**src/rtl/simon_pkg.sv**
```systemverilog
// Shared types and encodings for the Simon game sequencing controller.
// Holds the controller state enum, datapath mode/select encodings and the
// state-to-control decode used to build the registered outputs.
package simon_pkg;

    // Controller states
    typedef enum logic [3:0] {
        StInit,
        StInput,
        StWrite,
        StPlayStep,
        StPlayWait,
        StRepeat,
        StRepeatStep,
        StDoneArm,
        StDoneStep,
        StDoneWait
    } state_e;

    // Datapath mode encodings (mode_leds)
    localparam logic [2:0] MODE_HOLD   = 3'b000;
    localparam logic [2:0] MODE_INPUT  = 3'b001;
    localparam logic [2:0] MODE_PLAY   = 3'b010;
    localparam logic [2:0] MODE_REPEAT = 3'b100;
    localparam logic [2:0] MODE_DONE   = 3'b111;

    // Read-address mux encodings (select)
    localparam logic [1:0] SEL_PLAY   = 2'b00;
    localparam logic [1:0] SEL_REPEAT = 2'b01;
    localparam logic [1:0] SEL_DONE   = 2'b10;

    // Bundle of per-cycle datapath controls
    typedef struct packed {
        logic [1:0] select;
        logic [2:0] mode_leds;
        logic       clrcount;
        logic       w_en;
        logic       game_over;
    } ctrl_t;

    // Control values held while reset is asserted (matches the INIT decode)
    localparam ctrl_t CTRL_RESET = '{
        select:    SEL_PLAY,
        mode_leds: MODE_HOLD,
        clrcount:  1'b1,
        w_en:      1'b0,
        game_over: 1'b0
    };

    // Moore decode: the controls each state presents to the datapath
    function automatic ctrl_t decode_state(input state_e st);
        ctrl_t c;
        c = '{
            select:    SEL_PLAY,
            mode_leds: MODE_HOLD,
            clrcount:  1'b0,
            w_en:      1'b0,
            game_over: 1'b0
        };
        unique case (st)
            StInit: begin
                c.clrcount = 1'b1;
            end
            StInput: begin
                c.mode_leds = MODE_INPUT;
            end
            StWrite: begin
                c.mode_leds = MODE_INPUT;
                c.w_en      = 1'b1;
            end
            StPlayStep: begin
                c.mode_leds = MODE_PLAY;
            end
            StPlayWait: begin
                c.mode_leds = MODE_HOLD;
            end
            StRepeat: begin
                c.select = SEL_REPEAT;
            end
            StRepeatStep: begin
                c.select    = SEL_REPEAT;
                c.mode_leds = MODE_REPEAT;
            end
            StDoneArm: begin
                // Repeat-step mode pointed at the done index clears it to zero
                c.select    = SEL_DONE;
                c.mode_leds = MODE_REPEAT;
                c.game_over = 1'b1;
            end
            StDoneStep: begin
                c.select    = SEL_DONE;
                c.mode_leds = MODE_DONE;
                c.game_over = 1'b1;
            end
            StDoneWait: begin
                c.select    = SEL_DONE;
                c.game_over = 1'b1;
            end
            default: begin
                c.clrcount = 1'b1;
            end
        endcase
        return c;
    endfunction

endpackage

```
**src/rtl/simon_button_sync.sv**
```systemverilog
// Enter-button conditioning: two-flop synchronizer into the clk domain followed
// by a registered rising-edge detector. Emits one single-cycle pulse per press,
// however long the button is held.
module simon_button_sync (
    input  logic clk,
    input  logic rst,
    input  logic btn_in,
    output logic pulse_out
);

    logic sync1_q;
    logic sync2_q;
    logic prev_q;
    logic pulse_q;

    // Synchronize, remember the previous level, and register the rising edge
    always_ff @(posedge clk or negedge rst) begin
        if (!rst) begin
            sync1_q <= 1'b0;
            sync2_q <= 1'b0;
            prev_q  <= 1'b0;
            pulse_q <= 1'b0;
        end else begin
            sync1_q <= btn_in;
            sync2_q <= sync1_q;
            prev_q  <= sync2_q;
            pulse_q <= sync2_q & ~prev_q;
        end
    end

    assign pulse_out = pulse_q;

endmodule

```
**src/rtl/simon_control.sv**
```systemverilog
// Sequencing controller for the Simon game datapath.
// Accepts player entries, plays the stored pattern back at a paced cadence,
// checks the player's repeat one entry per press, and parks in a replay loop
// on a loss or when memory is full.
// Build option: SIMON_PLAY_TIMER_EN adds the dwell timer so each entry is shown
// for PLAY_TICKS cycles; without it each entry takes two cycles.
module simon_control
    import simon_pkg::*;
#(
    parameter int unsigned PLAY_TICKS = 8,
    parameter int unsigned MAX_ROUNDS = 63
) (
    input  logic       clk,
    input  logic       rst,
    input  logic       enter,
    input  logic       is_legal,
    input  logic       play_gt_count,
    input  logic       repeat_eq_play,
    input  logic       input_eq_pattern,
    output logic [1:0] select,
    output logic [2:0] mode_leds,
    output logic       clrcount,
    output logic       w_en,
    output logic [5:0] round,
    output logic       game_over
);

    localparam logic [5:0] MaxRound = 6'(MAX_ROUNDS);

    state_e     state_q;
    state_e     state_d;
    logic [5:0] round_q;
    logic [5:0] round_d;
    ctrl_t      ctrl_q;
    logic       enter_pulse;
    logic       wait_done;

    simon_button_sync u_sync (
        .clk       (clk),
        .rst       (rst),
        .btn_in    (enter),
        .pulse_out (enter_pulse)
    );

`ifdef SIMON_PLAY_TIMER_EN
    localparam int unsigned  TimerW    = (PLAY_TICKS > 2) ? $clog2(PLAY_TICKS) : 1;
    localparam logic [TimerW-1:0] TimerLoad = TimerW'(PLAY_TICKS - 1);

    logic [TimerW-1:0] timer_q;
    logic [TimerW-1:0] timer_d;

    // Step states arm the timer; wait states count it down
    always_comb begin
        timer_d = timer_q;
        if (state_q inside {StPlayStep, StDoneStep}) begin
            timer_d = TimerLoad;
        end else if (state_q inside {StPlayWait, StDoneWait}) begin
            timer_d = timer_q - TimerW'(1);
        end
    end

    // Leave the wait state on the cycle the count reaches zero, so the step
    // cycle plus PLAY_TICKS-1 wait cycles give PLAY_TICKS per entry
    assign wait_done = (timer_q == TimerW'(1));
`else
    // Without the timer every wait state lasts a single cycle
    assign wait_done = 1'b1;

    logic unused_play_ticks;
    assign unused_play_ticks = (PLAY_TICKS >= 2);
`endif

    // Next-state and round-count logic
    always_comb begin
        state_d = state_q;
        round_d = round_q;
        unique case (state_q)
            StInit: begin
                state_d = StInput;
            end
            StInput: begin
                // Illegal entries are ignored; a full memory ends the game
                if (enter_pulse && is_legal) begin
                    state_d = (round_q < MaxRound) ? StWrite : StDoneArm;
                end
            end
            StWrite: begin
                round_d = round_q + 6'd1;
                state_d = StPlayStep;
            end
            StPlayStep: begin
                state_d = StPlayWait;
            end
            StPlayWait: begin
                if (wait_done) begin
                    state_d = play_gt_count ? StRepeat : StPlayStep;
                end
            end
            StRepeat: begin
                if (enter_pulse) begin
                    state_d = input_eq_pattern ? StRepeatStep : StDoneArm;
                end
            end
            StRepeatStep: begin
                state_d = repeat_eq_play ? StInput : StRepeat;
            end
            StDoneArm: begin
                state_d = StDoneStep;
            end
            StDoneStep: begin
                state_d = StDoneWait;
            end
            StDoneWait: begin
                if (wait_done) begin
                    state_d = StDoneStep;
                end
            end
            default: begin
                state_d = StInit;
            end
        endcase
    end

    // State, round, timer and registered controls decoded from the next state
    always_ff @(posedge clk or negedge rst) begin
        if (!rst) begin
            state_q <= StInit;
            round_q <= 6'd0;
            ctrl_q  <= CTRL_RESET;
`ifdef SIMON_PLAY_TIMER_EN
            timer_q <= '0;
`endif
        end else begin
            state_q <= state_d;
            round_q <= round_d;
            ctrl_q  <= decode_state(state_d);
`ifdef SIMON_PLAY_TIMER_EN
            timer_q <= timer_d;
`endif
        end
    end

    assign select    = ctrl_q.select;
    assign mode_leds = ctrl_q.mode_leds;
    assign clrcount  = ctrl_q.clrcount;
    assign w_en      = ctrl_q.w_en;
    assign game_over = ctrl_q.game_over;
    assign round     = round_q;

endmodule

```
**config.mk**
```make
export PLATFORM = ihp-sg13g2
export DESIGN_NAME = simon_control
export DESIGN_NICKNAME = d
export VERILOG_FILES = /design/src/rtl/simon_pkg.sv /design/src/rtl/simon_button_sync.sv /design/src/rtl/simon_control.sv
export SDC_FILE = /design/constraint.sdc
export NUM_CORES = 1
export LEC_CHECK = 0
export ABC_CLOCK_PERIOD_IN_PS = 1500
export BUFFER_PORTS_ARGS = -buffer_cell sg13g2_buf_2
export CAP_MARGIN = 5
export CORE_AREA = 18 18 81 84
export CTS_CLUSTER_DIAMETER = 150
export DETAILED_ROUTE_END_ITERATION = 10
export DIE_AREA = 0 0 99 102
export PLACE_DENSITY = 0.68
export SKIP_CTS_REPAIR_TIMING = 1
export SYNTH_ARGS = -nofsm -noshare
export SYNTH_HDL_FRONTEND = slang
export SYNTH_SLANG_ARGS = --single-unit
```
**constraint.sdc**
```tcl
create_clock -name clk -period 1.5 [get_ports clk]
set_clock_uncertainty 0.1 [all_clocks]
set_input_delay 0.075 -clock clk [delete_from_list [all_inputs] [get_ports clk]]
set_output_delay 0.075 -clock clk [all_outputs]
set_load 0.1 [all_outputs]
```
==> results of run 1 <==
==> stage by stage <==
stage	instance area (um^2)	instances
6_report	1930	117
5_1_grt	1930	117
4_1_cts	1890	115
3_5_place_dp	1830	107
3_3_place_gp	1830	107
2_1_floorplan	1700	86
==> path summary, 6_finish.rpt <==
check | startpoint | endpoint | slack [ns] | cells after the start
hold reg to reg | u_sync.sync1_q$_DFF_PN0_ | u_sync.sync2_q$_DFF_PN0_ | 0.11 | 0
hold / removal | play_gt_count | mode_leds[1]$_DFF_PN0_ | 0.05 | 4
max in group asynchronous | rst | mode_leds[1]$_DFF_PN0_ | 0.65 | 3
setup reg to reg | round[1]$_DFFE_PN0P_ | mode_leds[0]$_DFF_PN0_ | 0.25 | 6
min in group asynchronous | rst | round[3]$_DFFE_PN0P_ | 0.36 | 2
setup / recovery | round[1]$_DFFE_PN0P_ | mode_leds[0]$_DFF_PN0_ | 0.25 | 6
==> cell type report <==
type	instances	area (um^2)	share of cell area
multi-input cells	56	559	0.290
repair buffers	27	250	0.130
flip-flops and latches	21	1030	0.534
inverters	5	27.2	0.0141
clock buffers	5	45.4	0.0235
clock inverters	3	16.3	0.00847
==> cells in the final DEF (no fill, tap or decap), types with 3 or more instances in the layout <==
cell             instances
sg13g2_nand2b_1          6
sg13g2_dfrbpq_1         21
sg13g2_buf_2            25
sg13g2_buf_1             5
sg13g2_nand2_1          10
sg13g2_a22oi_1           3
sg13g2_a21oi_1           3
sg13g2_xnor2_1           5
sg13g2_nor2_1            3
sg13g2_inv_1             8
sg13g2_o21ai_1           7
sg13g2_nor2b_1           4
==> cell families after synthesis <==
logic type / count (synthesis) / share of synthesized area
and+or+nand+nor: 35 / 0.186
AOI/OAI and AO/OA: 13 / 0.0725
DFF: 21 / 0.605
buffers and inverters: 9 / 0.0662
xor gates and xnor gates: 7 / 0.0598
muxes: 1 / 0.0107
==> worst max-delay path, cell delays in order (launching register included) <==
cell and delay [ns]:
sg13g2_dfrbpq_1 0.24, sg13g2_nand4_1 0.17, sg13g2_nor3_2 0.13, sg13g2_a21oi_1 0.05
sg13g2_o21ai_1 0.18, sg13g2_xnor2_1 0.13, sg13g2_o21ai_1 0.11
==> sequential cells by signal (all words and copies together), names as in the netlist <==
name / flops
mode_leds: 3
round: 6
u_sync.prev_q: 1
state_q: 4
u_sync.pulse_out: 1
u_sync.sync2_q: 1
u_sync.sync1_q: 1
w_en: 1
game_over: 1
clrcount: 1
select: 1
==> power breakdown <==
group / internal (W) / total (W) / switching [W]
logic: 0.000235 / 0.000799 / 0.000564
registers: 0.000974 / 0.00107 / 0.0000964
clock network: 0.0000724 / 0.000190 / 0.000117
==> metal layers <==
layer / share of wire / track usage / wire [um]
Metal2: 0.56 / 0.103 / 1370
Metal3: 0.42 / 0.0565 / 1030
Metal4: 0.017 / 0.00141 / 42
Metal5: 0 / 0 / 0
==> results_dict.tcl, run 1 <==
set metrics [dict create \
    status "complete, no violations" \
    cp-start-kind "flip-flop" \
    grt_antenna_before_repair 0 \
    root_buffer "sg13g2_buf_2" \
    cts.htree.levels 2 \
    netlist_instances 86 \
    final_period_minus_worst_setup_slack_ns 1.25 \
    clkTransAtPathRegs_ns 0.06 \
    max_clock_freq_mhz 799 \
    cp_data_required_time_ns 1.47 \
    fin_util 0.481 \
    maxCapViolCount 0 \
    core_um2 4010 \
    grt_first_pass_wirelength_um 4100 \
    dpl.hpwl_um 1860 \
    cts-buffers-inserted 5 \
    cts_tree "done" \
    cellPowerDensity_nw_per_um2 1070 \
    floorplan_die_width_um 99 \
    timing.hold.worst.class "input port to flip-flop" \
    final_layout_size_suffix_gt1_frac 0.248 \
    crit_type "flip-flop to flip-flop" \
    flow.area_growth_from_synthesis_pct 13.3 \
    drv_slew 0 \
    clkSinkCount 21 \
    nNetsFinal 123 \
    buffer_ports.inserted 20 \
    clkLatencyLatePin_ns 0.20 \
    groute.usage.overall 0.0390 \
    worstSetupEndpointType "flip-flop" \
    setup_viol 0 \
    dr_total_vias 624 \
    yosys-top-cells-count "sg13g2_dfrbpq_1, sg13g2_nand2_1, sg13g2_o21ai_1, sg13g2_nand2b_1" \
    rsz0062_at_grt "false" \
    routed_via_density 5.33 \
    hold_viol 0 \
    yosysSeqAreaShare 0.605 \
    post_synth_num_cell_types 25 \
    ys_dominant_reg_cell "sg13g2_dfrbpq_1" \
    finalWeightedCongestion 0.471 \
    cellLeakagePower_nw 139 \
    synthesis.area_per_instance_um2 19.8 \
    post_synth_main_area_contributors "sg13g2_dfrbpq_1, sg13g2_nand2_1, sg13g2_xnor2_1" \
    rows 17 \
    report.power.total_w 0.00206 \
    count_of_antenna_violating_nets_left_after_detailed_routing 0 \
    number_of_nets_in_the_synthesized_netlist 93 \
    postLayoutSetupSlackWorst_ns 0.249 \
    grt_max_degree 9 \
    whs_ns 0.0525 \
    clock_path_buffers 2 \
    die_footprint_um2 10100 \
    drtPass1Iterations 4 \
    ir_drop_mv 4.90 \
    critPathMaxFanout 5 \
    initial_utilization 0.424 \
    design.portCount 21 \
    insertedDiodeCount 0 \
    worst_margin_slew_ns 0.220 \
    n_tap_cell 0 \
    synth.yosys.warnings 1 \
    global_route.overflow_total 0 \
    synth_seq_cells 21 \
    final.fill_count 240 \
    synth_top_area_share 0.605 \
    vias_in_the_first_global_route 668 \
    wl_um 2450 \
    worst-endpoint-arrival_ns 1.22 \
    post-route-period-util 0.834 \
    slew-limit-headroom 0.912 \
    netlist.top_cell.by_area "sg13g2_dfrbpq_1" \
    die_h_um 102 \
    yosys.cell_count.top_type "sg13g2_dfrbpq_1" \
    fin_tns_setup_ns 0 \
    routed_wirelength_normalized_by_instance_count_um 20.9 \
    syn-cell-area_um2 1700 \
    drc_errors 0 \
    drt_first_iter_violations 49 \
    fanout_violations 0 \
    post_place_setup_slack_ns 0.258 \
]
Power figures use the tool's default switching activity.
==> run 2, diff against run 1 <==
--- a/config.mk
+++ b/config.mk
@@ -5,14 +5,14 @@
 export SDC_FILE = /design/constraint.sdc
 export NUM_CORES = 1
 export LEC_CHECK = 0
-export ABC_CLOCK_PERIOD_IN_PS = 1500
+export ABC_CLOCK_PERIOD_IN_PS = 1100
 export BUFFER_PORTS_ARGS = -buffer_cell sg13g2_buf_2
 export CAP_MARGIN = 5
 export CORE_AREA = 18 18 81 84
 export CTS_CLUSTER_DIAMETER = 150
 export DETAILED_ROUTE_END_ITERATION = 10
 export DIE_AREA = 0 0 99 102
-export PLACE_DENSITY = 0.68
+export PLACE_DENSITY = 0.71
 export SKIP_CTS_REPAIR_TIMING = 1
 export SYNTH_ARGS = -nofsm -noshare
 export SYNTH_HDL_FRONTEND = slang
==> constraint.sdc (replaced) <==
create_clock -name clk -period 1.1 [get_ports clk]
set_clock_uncertainty 0.1 [all_clocks]
set_input_delay 0.055 -clock clk [delete_from_list [all_inputs] [get_ports clk]]
set_output_delay 0.055 -clock clk [all_outputs]
set_load 0.1 [all_outputs]
==> run 2 against run 1 <==
Effect of this change: the run now ends with setup timing unresolved; critical path depth did not move; clock-buffer cell count did not move; routed wire length rose by 12%; sequential share of layout area fell by 3.6 points; core utilization rose by 4.2 points; first-iteration DRC count rose by 35%; register-to-register slack got worse by 0.29 ns; flip-flop and latch count did not move; fmax rose by 9.6%; clock power rose by 33%; critical path type unchanged.
==> results_dict.tcl, run 2 (synthesis results as in run 1) <==
set metrics [dict create \
    worst-endpoint-arrival_ns 1.10 \
    largest_reg_flops 6 \
    nNetsFinal 142 \
    design.portCount 21 \
    post-route-period-util 1.04 \
    top_layer "Metal4" \
    final_design_area_no_fill_um2 2100 \
    rsz0062_at_grt "true" \
    critPathMaxFanout 3 \
    core_um2 4010 \
    n_tap_cell 0 \
    finalWeightedCongestion 0.479 \
    hold_viol 0 \
    drtPass1Iterations 4 \
    final.fill_count 233 \
    routed_wirelength_normalized_by_instance_count_um 20.2 \
    drt_first_iter_violations 66 \
    vias_in_the_first_global_route 734 \
    buffer_ports.inserted 20 \
    drc_errors 0 \
    die_h_um 102 \
    clock_path_buffers 2 \
    cp_data_required_time_ns 1.06 \
    cellLeakagePower_nw 129 \
    crit_type "flip-flop to flip-flop" \
    die_footprint_um2 10100 \
    maxCapViolCount 0 \
    drv_slew 0 \
    wl_um 2750 \
    final_layout_size_suffix_gt1_frac 0.309 \
    global_route.overflow_total 0 \
    report.power.total_w 0.00300 \
    final_period_minus_worst_setup_slack_ns 1.14 \
    dr_total_vias 692 \
    fanout_violations 0 \
    cts_tree "done" \
    ir_drop_mv 11.3 \
    grt_antenna_before_repair 0 \
    cts-buffers-inserted 5 \
    p_sw_frac 0.373 \
    failed_checks "setup timing" \
    count_of_antenna_violating_nets_left_after_detailed_routing 0 \
    grt_max_degree 9 \
    grt_first_pass_wirelength_um 4380 \
    max_clock_freq_mhz 876 \
    initial_utilization 0.424 \
    routed_via_density 5.09 \
    internal_power_of_the_cells_w 0.00188 \
    floorplan_die_width_um 99 \
    postLayoutSetupSlackWorst_ns -0.0415 \
    cp-start-kind "flip-flop" \
    layout.area.seq_um2 1040 \
    layout_common_cells "sg13g2_buf_2, sg13g2_buf_1, sg13g2_dfrbpq_1" \
    flow.area_growth_from_synthesis_pct 23.3 \
    layout_commonest_cell "sg13g2_buf_2" \
    dpl.hpwl_um 2110 \
    root_buffer "sg13g2_buf_2" \
    slew-limit-headroom 0.913 \
    insertedDiodeCount 0 \
    fin_util 0.523 \
    multi_input_area_um2 570 \
    whs_ns 0.110 \
    status "finished with violations" \
    cellPowerDensity_nw_per_um2 1430 \
    switchingPower_w 0.00112 \
    worstSetupEndpointType "flip-flop" \
    clkTransAtPathRegs_ns 0.06 \
    power_frac_comb 0.436 \
    timing.hold.worst.class "flip-flop to flip-flop" \
    p_seq_frac 0.480 \
    rows 17 \
    metal2Wirelength_um 1500 \
    dpl-instance-area_um2 1960 \
    setup_viol 5 \
    clkSinkCount 21 \
    clkLatencyLatePin_ns 0.19 \
    power.clock.fraction 0.084 \
    finalNonFillerCells 136 \
    worst_margin_slew_ns 0.217 \
    metal4WireLength_um 25 \
    groute.usage.overall 0.0401 \
    placed_cells_incl_taps 123 \
    cts.htree.levels 2 \
    detailroute.wirelength.metal3_um 1230 \
]
-- run 2: path summary, 6_finish.rpt --
path,from,end,slack (ns),cells after the start
max,round[3]$_DFFE_PN0P_,mode_leds[0]$_DFF_PN0_,-0.04,6
min in group asynchronous,rst,round[0]$_DFFE_PN0P_,0.34,2
max in group asynchronous,rst,w_en$_DFF_PN0_,0.28,3
min,u_sync.sync1_q$_DFF_PN0_,u_sync.sync2_q$_DFF_PN0_,0.11,0
max reg2reg,round[3]$_DFFE_PN0P_,mode_leds[0]$_DFF_PN0_,-0.04,6
min reg2reg,u_sync.sync1_q$_DFF_PN0_,u_sync.sync2_q$_DFF_PN0_,0.11,0
-- run 2: per-layer routing --
layer   vias to the layer above  global-route usage
Metal5                        -                   0
Metal4                        0                   0
Metal3                        4              0.0691
Metal2                      291              0.0931
Metal1                      397                   -
-- run 2: stage by stage --
stage / setup WS, ns / setup TNS, ns
after floorplan: -0.181 / -0.546
after global placement: -0.0382 / -0.0909
after detailed placement: -0.0908 / -0.268
after CTS: -0.122 / -0.458
after global routing: -0.161 / -0.916
final: -0.0415 / -0.134
-- run 2: worst max-delay path, stage by stage, from the launching register on --
cell	delay [ns]
sg13g2_dfrbpq_2	0.20
sg13g2_nand4_1	0.17
sg13g2_nor3_2	0.11
sg13g2_a21oi_1	0.06
sg13g2_o21ai_1	0.16
sg13g2_xnor2_1	0.13
sg13g2_o21ai_1	0.09
-- run 2: final cells by class --
class,instances,area share
repair buffers,46,0.188
multi-input cells,56,0.272
clock inverters,3,0.00779
inverters,5,0.0130
clock buffers,5,0.0216
flip-flops and latches,21,0.498
-- run 2: power by group through the flow --
stage / combinational (W) / sequential [W] / clock [W]
2_1_floorplan: 0.000589 / 0.00187 / 0
3_3_place_gp: 0.00122 / 0.00145 / 0
3_5_place_dp: 0.00125 / 0.00145 / 0
4_1_cts: 0.00125 / 0.00143 / 0.000264
5_1_grt: 0.00142 / 0.00146 / 0.000291
6_report: 0.00131 / 0.00144 / 0.000252
==> run 3, diff against run 2 <==
--- a/config.mk
+++ b/config.mk
@@ -8,10 +8,10 @@
 export ABC_CLOCK_PERIOD_IN_PS = 1100
 export BUFFER_PORTS_ARGS = -buffer_cell sg13g2_buf_2
 export CAP_MARGIN = 5
-export CORE_AREA = 18 18 81 84
+export CORE_AREA = 24 24 87 90
 export CTS_CLUSTER_DIAMETER = 150
 export DETAILED_ROUTE_END_ITERATION = 10
-export DIE_AREA = 0 0 99 102
+export DIE_AREA = 0 0 111 114
 export PLACE_DENSITY = 0.71
 export SKIP_CTS_REPAIR_TIMING = 1
 export SYNTH_ARGS = -nofsm -noshare
==> run 3 against run 2 <==
Effect of this change: sequential share of layout area shrank 0.43 points; register-to-register slack is essentially flat; critical path type unchanged; the flow still finishes with violations (setup timing); core utilization grew 3.4 points; power grew 1.5%; clock power grew 3%; worst hold slack gained 0.0016 ns; design area grew 1.0%; clock-buffer cell count is the same; non-clock buffer count grew 2; critical endpoint is now game_over$_DFF_PN0_; combinational power is essentially flat; sequential power is essentially flat.
==> results_dict.tcl, run 3 (synthesis results as in run 1) <==
set metrics [dict create \
    clkSinkCount 21 \
    cellPowerDensity_nw_per_um2 1440 \
    n_tap_cell 0 \
    worstSetupEndpointType "flip-flop" \
    insertedDiodeCount 0 \
    ir_drop_mv 12.8 \
    final_period_minus_worst_setup_slack_ns 1.15 \
    drc_errors 0 \
    worst-endpoint-arrival_ns 1.11 \
    detailroute.wirelength.metal3_um 1350 \
    finalWeightedCongestion 0.503 \
    postLayoutSetupSlackWorst_ns -0.0451 \
    initial_utilization 0.447 \
    routed_via_density 5.28 \
    rrSetupSlack_ns -0.05 \
    grt_first_pass_wirelength_um 4560 \
    die_h_um 114 \
    clkTransAtPathRegs_ns 0.07 \
    p_seq_frac 0.473 \
    worst_margin_slew_ns 0.237 \
    nNetsFinal 144 \
    core_um2 3800 \
    cts.htree.levels 2 \
    metal2Wirelength_um 1560 \
    drt_first_iter_violations 50 \
    floorplan_die_width_um 111 \
    power_frac_comb 0.441 \
    slew-limit-headroom 0.905 \
    design.portCount 21 \
    r2r.worst_path.cells 6 \
    status "finished with violations" \
    dpl.hpwl_um 2230 \
    final_layout_size_suffix_gt1_frac 0.312 \
    grt_antenna_before_repair 0 \
    post-route-period-util 1.04 \
    clkLatencyLatePin_ns 0.20 \
    max_clock_freq_mhz 873 \
    grt_max_degree 9 \
    crit_type "flip-flop to flip-flop" \
    hold_depth 0 \
    root_buffer "sg13g2_buf_2" \
    cp-start-kind "flip-flop" \
    p_sw_frac 0.378 \
    setup_viol 4 \
    failed_checks "setup timing" \
    rows 16 \
    drv_slew 0 \
    flow.area_growth_from_synthesis_pct 24.5 \
    die_footprint_um2 12700 \
    largest_reg_flops 6 \
    layout_commonest_cell "sg13g2_buf_2" \
    count_of_antenna_violating_nets_left_after_detailed_routing 0 \
    cellLeakagePower_nw 116 \
    report.power.total_w 0.00305 \
    metal4WireLength_um 57 \
    buffer_ports.inserted 20 \
    groute.usage.overall 0.0343 \
    clock_path_buffers 2 \
    fanout_violations 0 \
    maxCapViolCount 0 \
    power.clock.fraction 0.086 \
    rsz0062_at_grt "true" \
    critPathMaxFanout 6 \
    timing.hold.worst.class "flip-flop to flip-flop" \
    switchingPower_w 0.00115 \
    post_place_setup_slack_ns -0.0511 \
    routed_wirelength_normalized_by_instance_count_um 21.5 \
    layout_common_cells "sg13g2_buf_2, sg13g2_buf_1, sg13g2_dfrbpq_1" \
    dr_total_vias 728 \
    cts_tree "done" \
    cp_data_required_time_ns 1.06 \
    vias_in_the_first_global_route 768 \
    global_route.overflow_total 0 \
    internal_power_of_the_cells_w 0.00189 \
    cts-buffers-inserted 5 \
    wl_um 2960 \
    hold_viol 0 \
    drtPass1Iterations 4 \
]
run 3: layout make-up:
| class | count | area, um^2 |
|---|---|---|
| multi-input cells | 56 | 577 |
| inverters | 5 | 27.2 |
| repair buffers | 48 | 406 |
| clock inverters | 3 | 16.3 |
| clock buffers | 5 | 45.4 |
| flip-flops and latches | 21 | 1050 |
| fillers | 215 | 1690 |
run 3: worst paths after layout:
path / start / endpoint
setup / recovery: state_q[1]$_DFF_PN0_ / game_over$_DFF_PN0_
hold / removal: u_sync.sync1_q$_DFF_PN0_ / u_sync.sync2_q$_DFF_PN0_
setup reg to reg: state_q[1]$_DFF_PN0_ / game_over$_DFF_PN0_
hold reg to reg: u_sync.sync1_q$_DFF_PN0_ / u_sync.sync2_q$_DFF_PN0_
max in group asynchronous: rst / mode_leds[2]$_DFF_PN0_
min in group asynchronous: rst / u_sync.sync2_q$_DFF_PN0_
run 3: through the flow:
step / hold WS, ns / setup TNS (ns) / area, um^2 / cells / utilization
2_1_floorplan: -0.0128 / -0.546 / 1710 / 86 / -
3_3_place_gp: 0.0478 / -0.0376 / 1970 / 124 / 0.517
3_5_place_dp: 0.0515 / -0.0930 / 1970 / 124 / 0.517
4_1_cts: -0.177 / -0.187 / 2030 / 132 / 0.533
5_1_grt: 0.113 / -0.557 / 2120 / 138 / 0.557
6_report: 0.112 / -0.103 / 2120 / 138 / 0.557
run 3: power groups by stage:
stage	Combinational (W)	Sequential, W	Clock, W
floorplan	0.000589	0.00187	0
finish	0.00134	0.00144	0.000260
global placement	0.00123	0.00144	0
CTS	0.00126	0.00143	0.000275
global route	0.00146	0.00146	0.000303
detailed placement	0.00125	0.00145	0
run 3: per-layer routing:
layer,global-route usage,vias to the layer above,share of wire
Metal5,0,-,0
Metal3,0.0563,10,0.45
Metal4,0,0,0.019
Metal2,0.0848,318,0.53
Metal1,-,400,-
run 3: worst max-delay path, stage by stage, from the launching register on:
cell             delay, ns
sg13g2_dfrbpq_2       0.23
sg13g2_nand2b_1       0.12
sg13g2_o21ai_1        0.16
sg13g2_a21oi_2        0.10
sg13g2_nor2_2         0.10
sg13g2_nand2_1        0.09
sg13g2_o21ai_1        0.11
